## src/rtl/gpr_wport_arbiter.sv

```systemverilog
// Arbitrates the single GPR write port between the writeback stage (W) and a
// buffered multi-cycle result source (M) with a starvation guard for M.
module gpr_wport_arbiter #(
    parameter int unsigned DEPTH    = 2,
    parameter int unsigned MAX_WAIT = 4,
    parameter int unsigned CNTW     = 3
) (
    input  logic                       clk,
    input  logic                       reset,
    input  logic                       w_we,
    input  logic [4:0]                 w_addr,
    input  logic [31:0]                w_data,
    input  logic                       m_valid,
    output logic                       m_ready,
    input  logic [4:0]                 m_addr,
    input  logic [31:0]                m_data,
    output logic                       stall_w,
    output logic                       gpr_we,
    output logic [4:0]                 gpr_a3,
    output logic [31:0]                gpr_wd,
    output logic [31:0]                pend_mask,
    output logic [$clog2(DEPTH+1)-1:0] fifo_cnt
);

    localparam int unsigned PW = (DEPTH > 1) ? $clog2(DEPTH) : 1;
    localparam int unsigned CW = $clog2(DEPTH + 1);

    logic [4:0]      addr_q  [DEPTH];
    logic [4:0]      addr_d  [DEPTH];
    logic [31:0]     data_q  [DEPTH];
    logic [31:0]     data_d  [DEPTH];
    logic [DEPTH-1:0] valid_q, valid_d;
    logic [PW-1:0]   wr_ptr_q, wr_ptr_d;
    logic [PW-1:0]   rd_ptr_q, rd_ptr_d;
    logic [CW-1:0]   count_q, count_d;
    logic [CNTW-1:0] wait_cnt_q, wait_cnt_d;

    logic w_req, head_v, grant_m, grant_w, push, pop;

    // Gating with reset keeps the port silent while reset is held low.
    assign w_req    = reset & w_we & (w_addr != 5'd0);
    assign head_v   = (count_q != '0);
    assign grant_m  = head_v & (~w_req | (wait_cnt_q == CNTW'(MAX_WAIT)));
    assign grant_w  = ~grant_m & w_req;
    assign m_ready  = reset & (count_q < CW'(DEPTH));
    assign push     = m_valid & m_ready & (m_addr != 5'd0);
    assign pop      = grant_m;
    assign fifo_cnt = count_q;

    always_comb begin
        gpr_we  = 1'b0;
        gpr_a3  = 5'd0;
        gpr_wd  = 32'd0;
        stall_w = 1'b0;
        if (grant_m) begin
            gpr_we  = 1'b1;
            gpr_a3  = addr_q[rd_ptr_q];
            gpr_wd  = data_q[rd_ptr_q];
            stall_w = w_req;
        end else if (grant_w) begin
            gpr_we = 1'b1;
            gpr_a3 = w_addr;
            gpr_wd = w_data;
        end
    end

    always_comb begin
        pend_mask = 32'd0;
        for (int i = 0; i < DEPTH; i++) begin
            if (valid_q[i]) begin
                pend_mask[addr_q[i]] = 1'b1;
            end
        end
    end

    always_comb begin
        addr_d   = addr_q;
        data_d   = data_q;
        valid_d  = valid_q;
        wr_ptr_d = wr_ptr_q;
        rd_ptr_d = rd_ptr_q;
        count_d  = count_q;
        if (push) begin
            addr_d[wr_ptr_q]  = m_addr;
            data_d[wr_ptr_q]  = m_data;
            valid_d[wr_ptr_q] = 1'b1;
            wr_ptr_d          = wr_ptr_q + PW'(1);
        end
        if (pop) begin
            valid_d[rd_ptr_q] = 1'b0;
            rd_ptr_d          = rd_ptr_q + PW'(1);
        end
        unique case ({push, pop})
            2'b10:   count_d = count_q + CW'(1);
            2'b01:   count_d = count_q - CW'(1);
            default: count_d = count_q;
        endcase
    end

    always_comb begin
        wait_cnt_d = wait_cnt_q;
        if (grant_m || !head_v) begin
            wait_cnt_d = '0;
        end else if (grant_w && (wait_cnt_q != CNTW'(MAX_WAIT))) begin
            wait_cnt_d = wait_cnt_q + CNTW'(1);
        end
    end

    always_ff @(posedge clk or negedge reset) begin
        if (!reset) begin
            for (int i = 0; i < DEPTH; i++) begin
                addr_q[i] <= 5'd0;
                data_q[i] <= 32'd0;
            end
            valid_q    <= '0;
            wr_ptr_q   <= '0;
            rd_ptr_q   <= '0;
            count_q    <= '0;
            wait_cnt_q <= '0;
        end else begin
            addr_q     <= addr_d;
            data_q     <= data_d;
            valid_q    <= valid_d;
            wr_ptr_q   <= wr_ptr_d;
            rd_ptr_q   <= rd_ptr_d;
            count_q    <= count_d;
            wait_cnt_q <= wait_cnt_d;
        end
    end

endmodule

```

## config.mk

```make
export PLATFORM = asap7
export DESIGN_NAME = gpr_wport_arbiter
export DESIGN_NICKNAME = d
export VERILOG_FILES = /design/src/rtl/gpr_wport_arbiter.sv
export SDC_FILE = /design/constraint.sdc
export NUM_CORES = 1
export LEC_CHECK = 0
export BUFFER_PORTS_ARGS = -buffer_cell BUFx2_ASAP7_75t_R
export CAP_MARGIN = 30
export CORE_MARGIN = 2
export CORE_UTILIZATION = 45
export CORNER = TC
export CTS_CLUSTER_SIZE = 28
export DETAILED_ROUTE_END_ITERATION = 16
export GPL_TIMING_DRIVEN = 0
export PLACE_DENSITY_LB_ADDON = 0.1
export SLEW_MARGIN = 25
export SYNTH_ARGS = -nofsm -noshare
export SYNTH_HDL_FRONTEND = slang
export SYNTH_SLANG_ARGS = --single-unit
```

## constraint.sdc

```tcl
# times in ps, capacitances in fF
create_clock -name clk -period 610 [get_ports clk]
set_clock_uncertainty 10 [all_clocks]
set_input_delay 122 -clock clk [delete_from_list [all_inputs] [get_ports clk]]
set_output_delay 122 -clock clk [all_outputs]
set_load 0.5 [all_outputs]
```

==> impl_metrics.py, run 1 <==
metrics = {
    "setup_path": {
        "crit_required_ps": 478,
        "start_kind": "flip-flop",
        "arrival_ps": 379,
        "crit_type": "reg -> out",
        "cp_max_fo": 10,
        "critPathCaptureType": "output port",
    },
    "detailed_routing": {
        "drc": 0,
        "wirelength_um": 2100,
        "drtAntennaViolNets": 0,
        "drt-initial-drc-count": 170,
        "num_vias": 6139,
        "firstDrtPassIters": 4,
        "post_drt_via_cell_ratio": 7.10,
        "avgRoutedWirePerCell_um": 2.43,
    },
    "placed_design": {
        "pre_cts_slack_ps": 108,
        "dp_cells": 850,
        "routabilityCongestion": 0.561,
        "dpl.hpwl_um": 1600,
        "port_buffers": 151,
    },
    "layout": {
        "final_core_util_pct": 59.5,
        "fin_cells": 865,
        "final_cell_mix": "170 x BUFx2, 90 x INVx1, 83 x DFFASRHQNx1, 83 x TIEHIx1",
        "multiInputGateArea_um2": 32.5,
        "nFillCells": 847,
        "nets": 849,
        "antennaDiodeCount": 0,
        "final_common_cell": "BUFx2",
        "layout-drive-gt1-share_pct": 37.0,
        "syn_to_final_growth_pct": 27.5,
        "ff_latch_area_um2": 31.5,
    },
    "synth": {
        "syn_avg_cell_area_um2": 0.135,
        "ys_seq_elements": 83,
        "synth_area_um2": 70.7,
        "ys_warn_count": 1,
        "synth_cell_types": 26,
        "yosysSeqAreaShare_pct": 44.5,
        "syn_inst": 525,
    },
    "floorplan": {
        "core_area_um2": 152,
        "io-pin-count": 152,
        "num_rows": 45,
        "initial_core_util_pct": 46.6,
        "die_area_um2": 273,
        "fp.dieH_um": 16.5,
        "die_w_um": 16.5,
    },
    "sta": {
        "rsz0062_at_grt": "false",
        "whs_ps": 55.4,
        "final.min_clock_period_ps": 511,
        "maxSlewHeadroom_pct": 67.5,
        "setup_viol": 0,
        "finalMaxSlewViolations": 0,
        "period_share_pct": 83.8,
        "layout_setup_ws_ps": 99.1,
        "finalHoldViolCount": 0,
        "max_freq_mhz": 1960,
        "worst_pin_slew_ps": 104,
    },
    "cts": {
        "clk_pin_slew_ps": 24,
        "cts_tree": "done",
        "postCtsSetupRepairBufs": 0,
        "cts_root_buf": "BUFx4",
        "cts.sinks": 83,
        "clock_latency_ps": 65,
        "h-tree-depth": 3,
        "cts_resized": 0,
        "cts_hold_buf": 0,
        "cts_max_path_buffers": 2,
        "cts_made_buffers": 9,
    },
    "grt": {
        "grt_pass1_wl_um": 3140,
        "grt_pass1_vias": 5560,
        "grt_start_max_net_pins": 34,
        "overflow": 0,
        "grtUsageTotal_pct": 9.07,
    },
    "hold_path": {
        "min_path_type": "in -> async",
    },
    "power_and_ir_drop": {
        "p_leak_nw": 66.3,
        "p_total_mw": 0.759,
        "power_density_nw_per_um2": 8420,
        "irDropWorstVdd_mv": 1.75,
    },
    "run_status": {
        "status": "completed",
    },
    "job": {
        "drv_cap": 0,
    },
}
kinds of logic after synthesis:
logic type             synth area share (%)
AND/OR/NAND/NOR                        20.6
other                                0.0619
flip-flops                             44.5
buffers and inverters                  9.53
AO/OA/AOI/OAI                          24.2
XOR/XNOR                               1.13
per-stage QoR:
| step | TNS (ps) | cell area (um^2) |
|---|---|---|
| 3_3_place_gp | -665 | 87.9 |
| 5_1_grt | 0 | 90.2 |
| 4_1_cts | 0 | 90.2 |
| 3_5_place_dp | 0 | 88.6 |
| 2_1_floorplan | 0 | 74.3 |
| 6_report | 0 | 90.2 |
state kept, by name, indices dropped and copies added, names as in the netlist:
signal,count
addr_q,10
data_q,64
fifo_cnt,2
rd_ptr_q,1
valid_q,2
wait_cnt_q,3
wr_ptr_q,1
report_power, final:
part           switching, mW  internal, mW  total (mW)
sequential            0.0353         0.259       0.294
clock                 0.0567        0.0416      0.0983
combinational          0.186         0.181       0.367
total                  0.278         0.481       0.759
final timing paths:
| check | slack, ps | end | cells past startpoint | from |
|---|---|---|---|---|
| min in group clk | 56 | valid_q[1] | 1 | valid_q[1] |
| worst min register to register | 56 | valid_q[1] | 1 | valid_q[1] |
| worst min-delay path | 55 | wait_cnt_q[1] | 1 | reset |
| max in group asynchronous | 457 | data_q[9] | 2 | reset |
| worst max register to register | 315 | addr_q[7] | 6 | fifo_cnt[1] |
| worst max-delay path | 99 | gpr_a3[3] | 7 | fifo_cnt[1] |
synth_stat cells:
| cell | count | area share [%] |
|---|---|---|
| AND2x2 | 66 | 8.2 |
| AOI21x1 | 2 | 0.33 |
| BUFx2 | 20 | 2.1 |
| OR5x1 | 2 | 0.33 |
| OAI22x1 | 3 | 0.62 |
| BUFx4f | 2 | 0.33 |
| AND3x1 | 76 | 9.4 |
| AO221x1 | 27 | 5.6 |
| NAND3x1 | 2 | 0.45 |
| OR3x1 | 4 | 0.49 |
| NAND2x1 | 5 | 0.62 |
| BUFx6f | 4 | 0.82 |
| DFFASRHQNx1 | 83 | 45 |
| XNOR2x2 | 3 | 0.68 |
| OR4x1 | 4 | 0.58 |
| XOR2x2 | 2 | 0.45 |
| OA211x2 | 3 | 0.49 |
| BUFx3 | 6 | 0.74 |
| AO22x1 | 28 | 5.2 |
| TIEHIx1 | 1 | 0.062 |
| INVx1 | 90 | 5.6 |
| OR2x2 | 1 | 0.12 |
| OA21x2 | 2 | 0.29 |
| AO221x2 | 10 | 2.3 |
| AO21x1 | 76 | 9.4 |
| AND4x1 | 3 | 0.43 |
area by class of cell:
type,instances,area share [%]
plain buffers,32,3.10
repair buffers,153,12.9
well taps,90,2.91
clock inverters,4,0.323
multi-input cells,319,36.0
flip-flops and latches,83,34.9
clock buffers,11,1.44
tie cells,83,4.03
inverters,90,4.37
worst max-delay path, stage by stage (launching register included):
cell and delay, ps:
DFFASRHQNx1 78, AND2x2 34, OR4x1 39, BUFx2 34
BUFx2 43, AND3x1 27, AO221x2 37, BUFx2 20
routing by layer:
| layer | wire length [um] | part of all wire (%) | GRT usage (%) |
|---|---|---|---|
| M2 | 730 | 35 | 19.2 |
| M3 | 962 | 46 | 17.1 |
| M4 | 280 | 13 | 3.99 |
| M5 | 131 | 6.2 | 4.29 |
| M6 | 0 | 0 | 0 |
| M7 | 0 | 0 | 0 |
(Power assumes the default switching activity.)
==> run 2: changes to the inputs <==
==> constraint.sdc (replaced) <==
# times in ps, capacitances in fF
create_clock -name clk -period 430 [get_ports clk]
set_clock_uncertainty 10 [all_clocks]
set_input_delay 86 -clock clk [delete_from_list [all_inputs] [get_ports clk]]
set_output_delay 86 -clock clk [all_outputs]
set_load 0.5 [all_outputs]
==> run 2 against run 1 <==
Net effect: power is 44% higher; combinational power grew 46%; critical path depth rose by 1; largest power group unchanged.
==> impl_metrics.py, run 2 (synthesized netlist as in run 1, its figures left out) <==
metrics = {
    "cts": {
        "cts_max_path_buffers": 2,
        "clk_pin_slew_ps": 24,
        "cts_root_buf": "BUFx4",
        "cts_hold_buf": 0,
        "cts_tree": "done",
        "h-tree-depth": 3,
        "cts.sinks": 83,
        "clock_latency_ps": 65,
        "cts_made_buffers": 9,
    },
    "detailed_routing": {
        "drc": 0,
        "avgRoutedWirePerCell_um": 2.42,
        "drtAntennaViolNets": 0,
        "wirelength_um": 2130,
        "firstDrtPassIters": 4,
        "drt-initial-drc-count": 196,
        "num_vias": 6212,
        "post_drt_via_cell_ratio": 7.05,
    },
    "setup_path": {
        "crit_required_ps": 334,
        "rrSetupSlack_ps": 129,
        "crit_type": "in -> out",
        "crit_chain": "BUFx2 -> OR5x1 -> NAND3x1 -> OA211x2 -> BUFx6f -> BUFx6f -> AO221x2 -> BUFx3",
        "cp_max_fo": 10,
        "worstRegToRegCells": 7,
        "r2r_start": "fifo_cnt[1]",
        "cpPeakStageDelay_ps": 54,
        "critPathCaptureType": "output port",
        "crit_end": "gpr_a3[3]",
        "start_kind": "primary input",
        "path_depth": 8,
        "crit_start": "w_addr[3]",
        "crit_family": "simple AND/OR/NAND/NOR gates",
        "slowest_stage": "OR5x1",
        "rr_endpoint": "data_q[37]",
        "arrival_ps": 327,
        "critPathMostFrequentCell": "BUFx6f",
        "path_buf_inv": 4,
    },
    "placed_design": {
        "dpl.hpwl_um": 1600,
        "dp_cells": 850,
        "port_buffers": 151,
        "pre_cts_slack_ps": -0.426,
        "routabilityCongestion": 0.561,
    },
    "layout": {
        "largest_registers": "data_q x64, addr_q x10, wait_cnt_q x3",
        "nets": 865,
        "largest_reg_flops": 64,
        "fin_cells": 881,
        "final_common_cell": "BUFx2",
        "antennaDiodeCount": 0,
        "largest-register": "data_q",
        "layout-drive-gt1-share_pct": 38.6,
        "final_core_util_pct": 60.9,
        "final_cell_mix": "165 x BUFx2, 90 x INVx1, 83 x DFFASRHQNx1, 83 x TIEHIx1, 76 x AO21x1",
        "syn_to_final_growth_pct": 30.6,
    },
    "grt": {
        "grt_start_max_net_pins": 34,
        "grt_pass1_wl_um": 3150,
        "grt_pass1_vias": 5600,
        "overflow": 0,
        "grtUsageTotal_pct": 9.10,
    },
    "hold_path": {
        "min_path_type": "in -> async",
    },
    "sta": {
        "rsz0062_at_grt": "true",
        "whs_ps": 18.7,
        "finalHoldViolCount": 0,
        "maxSlewHeadroom_pct": 68.0,
        "max_freq_mhz": 2370,
        "period_share_pct": 98.3,
        "worst_pin_slew_ps": 103,
        "setup_viol": 0,
        "finalMaxSlewViolations": 0,
        "layout_setup_ws_ps": 7.38,
        "final.min_clock_period_ps": 423,
    },
    "floorplan": {
        "initial_core_util_pct": 46.6,
        "die_area_um2": 273,
        "fp.dieH_um": 16.5,
        "die_w_um": 16.5,
        "io-pin-count": 152,
        "core_area_um2": 152,
        "num_rows": 45,
    },
    "power_and_ir_drop": {
        "irDropWorstVdd_mv": 2.50,
        "power_switching_share_pct": 36.4,
        "p_leak_nw": 71.7,
        "p_switching_mw": 0.397,
        "power_frac_clock_pct": 12.7,
        "power_density_nw_per_um2": 11800,
        "power_frac_seq_pct": 38.1,
        "p_int_mw": 0.695,
        "comb_power_share_pct": 49.2,
    },
    "run_status": {
        "status": "completed",
    },
    "job": {
        "drv_cap": 0,
    },
}
run 2: cell count changes in the layout (fill, tap and decap cells not counted):
| cell | change |
|---|---|
| BUFx4f | -2 |
| AND3x2 | +1 |
| NAND2x2 | +1 |
| BUFx2 | -5 |
| BUFx12f | +3 |
| NAND2x1 | -1 |
| AND3x1 | -1 |
| BUFx6f | +3 |
| BUFx3 | +17 |
run 2: what timing repair did:
item | in CTS | in global routing
pin swaps | 2 | 6
setup endpoints to repair | 30 | 31
gates resized for setup | 12 | 8
setup buffers | 7 | 9
run 2: stage by stage:
step                      total power [mW]  TNS [ps]  area (um^2)
after floorplan                      0.788         0         74.3
after global placement               0.934     -9689         87.9
after detailed placement             0.943    -0.811         88.6
after CTS                             1.08         0         91.1
after global routing                  1.13     -5.35         92.3
final                                 1.09         0         92.3
run 2: worst min path at each step:
stage,slack (ps),to,start,depth (start not counted)
after floorplan,49,valid_q[0],valid_q[0],1
after global placement,58,valid_q[1],valid_q[1],1
after detailed placement,59,valid_q[1],valid_q[1],1
after CTS,18,wait_cnt_q[0],reset,1
after global routing,15,wait_cnt_q[1],reset,1
final,19,wait_cnt_q[1],reset,1
run 2: cell type report:
| type | count | area [um^2] |
|---|---|---|
| Inverter | 90 | 3.94 |
| Clock buffer | 11 | 1.30 |
| Buffer | 32 | 3.50 |
| Tie cell | 83 | 3.63 |
| Sequential cell | 83 | 31.5 |
| Tap cell | 90 | 2.62 |
| Clock inverter | 4 | 0.292 |
| Timing Repair Buffer | 169 | 13.1 |
| Fill cell | 841 | 59.2 |
| Multi-Input combinational cell | 319 | 32.5 |
run 2: metal layers:
| metal | routed length [um] | part of all wire [%] | track usage [%] |
|---|---|---|---|
| M7 | 0 | 0 | 0 |
| M3 | 966 | 45 | 17.2 |
| M2 | 743 | 35 | 19.3 |
| M6 | 0 | 0 | 0 |
| M4 | 287 | 13 | 3.99 |
| M5 | 132 | 6.2 | 4.27 |
run 2: power by group through the flow:
stage / logic, mW / registers, mW / clock network (mW)
finish: 0.537 / 0.416 / 0.139
global route: 0.566 / 0.422 / 0.147
CTS: 0.528 / 0.416 / 0.141
detailed placement: 0.518 / 0.425 / 0
global placement: 0.510 / 0.424 / 0
floorplan: 0.370 / 0.418 / 0
==> run 3: changes to the inputs <==
--- a/config.mk
+++ b/config.mk
@@ -5,6 +5,7 @@
 export SDC_FILE = /design/constraint.sdc
 export NUM_CORES = 1
 export LEC_CHECK = 0
+export ABC_AREA = 1
 export BUFFER_PORTS_ARGS = -buffer_cell BUFx2_ASAP7_75t_R
 export CAP_MARGIN = 30
 export CORE_MARGIN = 2
@@ -14,7 +15,6 @@
 export DETAILED_ROUTE_END_ITERATION = 16
 export GPL_TIMING_DRIVEN = 0
 export PLACE_DENSITY_LB_ADDON = 0.1
-export SLEW_MARGIN = 25
 export SYNTH_ARGS = -nofsm -noshare
 export SYNTH_HDL_FRONTEND = slang
 export SYNTH_SLANG_ARGS = --single-unit
==> run 3 against run 2 <==
Net effect: sequential power grew 8.2%; clock power grew 19%; worst hold slack gained 7.3 ps; register-to-register slack gained 14 ps; die area grew 2.7%; combinational power grew 39%; first-iteration DRC count shrank 4.6%; cell area grew 3.8%; routed wire length grew 3.5%; clock-buffer cell count grew 4; critical endpoint is now gpr_wd[6]; largest cell class unchanged; highest routed layer is now M7.
==> impl_metrics.py, run 3 <==
metrics = {
    "run_status": {
        "status": "completed",
    },
    "cts": {
        "clock_latency_ps": 65,
        "cts_made_buffers": 9,
        "cts_max_path_buffers": 2,
        "cts.sinks": 83,
        "h-tree-depth": 3,
        "cts_tree": "done",
        "cts_root_buf": "BUFx4",
        "clk_pin_slew_ps": 24,
    },
    "synth": {
        "yosysSeqAreaShare_pct": 43.0,
        "yosys-top-cells-area": "DFFASRHQNx1 43%, AO21x1 9.4%, AND3x1 7.2%, AO22x1 7.0%, NOR2x1 6.5%",
        "synth_largest_area_cell": "DFFASRHQNx1",
        "syn_inst": 532,
        "ys_top_cells_by_count": "83 x DFFASRHQNx1, 79 x AO21x1, 60 x AND3x1, 58 x INVx1, 54 x NOR2x1",
        "synth_top_area_share_pct": 43.0,
        "async_flop_share_pct": 100,
        "yosysMostFrequentCell": "DFFASRHQNx1",
        "synth_area_um2": 73.2,
        "ys_warn_count": 1,
        "synth_ff_type": "DFFASRHQNx1",
        "synth_cell_types": 25,
        "ys_seq_elements": 83,
        "syn_avg_cell_area_um2": 0.138,
    },
    "detailed_routing": {
        "firstDrtPassIters": 4,
        "num_vias": 6190,
        "drt-initial-drc-count": 187,
        "dr_wl_m4_um": 264,
        "wl_m3_um": 996,
        "post_drt_via_cell_ratio": 6.94,
        "wl_m2_um": 804,
        "drtAntennaViolNets": 0,
        "avgRoutedWirePerCell_um": 2.47,
        "drc": 0,
        "wirelength_um": 2200,
    },
    "hold_path": {
        "min_path_type": "in -> async",
    },
    "setup_path": {
        "arrival_ps": 324,
        "cpPeakStageDelay_ps": 36,
        "critPathCaptureType": "output port",
        "crit_type": "in -> out",
        "cp_max_fo": 8,
        "crit_chain": "BUFx4f -> BUFx24 -> AND2x4 -> INVx2 -> AOI21x1 -> AOI21x1 -> NOR2x2 -> BUFx6f -> AO22x2 -> BUFx2",
        "critPathMostFrequentCell": "AOI21x1",
        "start_kind": "primary input",
        "slowest_stage": "NOR2x2",
        "crit_required_ps": 334,
    },
    "layout": {
        "multiInputGateArea_um2": 36.1,
        "antennaDiodeCount": 0,
        "largest-register": "data_q",
        "final_core_util_pct": 60.8,
        "largest_reg_flops": 64,
        "ff_latch_area_um2": 31.5,
        "layout-drive-gt1-share_pct": 37.3,
        "final_cell_mix": "168 x BUFx2, 83 x DFFASRHQNx1, 83 x TIEHIx1, 79 x AO21x1, 60 x AND3x1",
        "largest_registers": "data_q x64, addr_q x10, wait_cnt_q x3",
        "nets": 873,
        "fin_cells": 892,
        "final_common_cell": "BUFx2",
        "nFillCells": 888,
        "syn_to_final_growth_pct": 31.0,
    },
    "grt": {
        "grt_pass1_vias": 5652,
        "grt_start_max_net_pins": 43,
        "grtUsageTotal_pct": 8.86,
        "overflow": 0,
        "grt_pass1_wl_um": 3170,
    },
    "sta": {
        "finalHoldViolCount": 0,
        "layout_setup_ws_ps": 10.2,
        "max_freq_mhz": 2380,
        "setup_viol": 0,
        "finalMaxSlewViolations": 0,
        "maxSlewHeadroom_pct": 75.0,
        "worst_pin_slew_ps": 79.9,
        "whs_ps": 26.1,
        "final.min_clock_period_ps": 420,
        "period_share_pct": 97.6,
    },
    "power_and_ir_drop": {
        "p_leak_nw": 70.7,
        "p_total_mw": 1.36,
        "irDropWorstVdd_mv": 3.41,
        "power_density_nw_per_um2": 14200,
    },
    "placed_design": {
        "pre_cts_slack_ps": -35.1,
        "routabilityCongestion": 0.549,
        "dp_cells": 859,
        "port_buffers": 151,
        "dpl.hpwl_um": 1590,
    },
    "job": {
        "drv_cap": 0,
    },
    "floorplan": {
        "num_rows": 46,
        "initial_core_util_pct": 46.4,
        "fp.dieH_um": 16.8,
        "core_area_um2": 158,
        "die_w_um": 16.8,
        "io-pin-count": 152,
        "die_area_um2": 281,
    },
}
## run 3: through the flow
stage          instance area (um^2)  TNS [ps]
2_1_floorplan                  76.8         0
3_3_place_gp                   90.5    -10785
3_5_place_dp                   91.4     -1077
4_1_cts                        94.0         0
5_1_grt                        95.9     -3.91
6_report                       95.9         0
## run 3: critical path: cells and delay by family
| kind | cells | cell delay [ps] |
|---|---|---|
| compound gates | 3 | 65 |
| simple gates | 2 | 56 |
| buf+inv | 5 | 109 |
## run 3: worst paths after layout
| check | start | end | slack (ps) | cells past startpoint |
|---|---|---|---|---|
| max | reset | gpr_wd[6] | 10 | 10 |
| max in group asynchronous | reset | data_q[50] | 300 | 4 |
| min in group clk | m_data[15] | data_q[15] | 32 | 2 |
| max reg2reg | fifo_cnt[1] | data_q[25] | 143 | 7 |
| min reg2reg | valid_q[1] | valid_q[1] | 48 | 1 |
| min | reset | data_q[0] | 26 | 2 |
## run 3: where the power goes
group,total (mW),switching (mW),leakage [nW],internal (mW)
Combinational,0.747,0.357,53.3,0.390
Clock,0.166,0.0785,2.74,0.0878
Sequential,0.450,0.0756,14.6,0.374
Total,1.36,0.511,70.7,0.852
## run 3: what timing repair did
item	in CTS	in global routing
pin swaps	2	3
cloned	0	5
resized for setup	4	16
setup endpoints to repair	37	37
hold endpoints to repair	2	0
hold buffers	1	0
setup buffers	4	7
## run 3: cell families (layout without fill, tap and decap cells)
group                     Yosys count  in the layout  synth area share, %
DFF                                83             83                 43.0
buffers and inverters              93            279                 7.73
xor gates and xnor gates            6              6                 1.31
AOI/OAI and AO/OA                 189            189                 28.4
and+or+nand+nor                   160            160                 19.5
other                               1             83               0.0597
## run 3: area by class of cell
| cell class | instances | share of cell area [%] |
|---|---|---|
| Sequential cell | 83 | 32.8 |
| Inverter | 59 | 2.72 |
| Tie cell | 83 | 3.79 |
| Timing Repair Buffer | 170 | 14.8 |
| Multi-Input combinational cell | 355 | 37.7 |
| Clock inverter | 1 | 0.106 |
| Clock buffer | 15 | 2.07 |
| Tap cell | 92 | 2.80 |
| Buffer | 34 | 3.30 |
## run 3: per-layer routing
metal  global-route usage (%)  part of all wire (%)
M2                       19.4                    36
M3                       16.9                    45
M4                       3.30                    12
M5                       3.82                   5.8
M6                          0                     0
M7                          0                  0.32
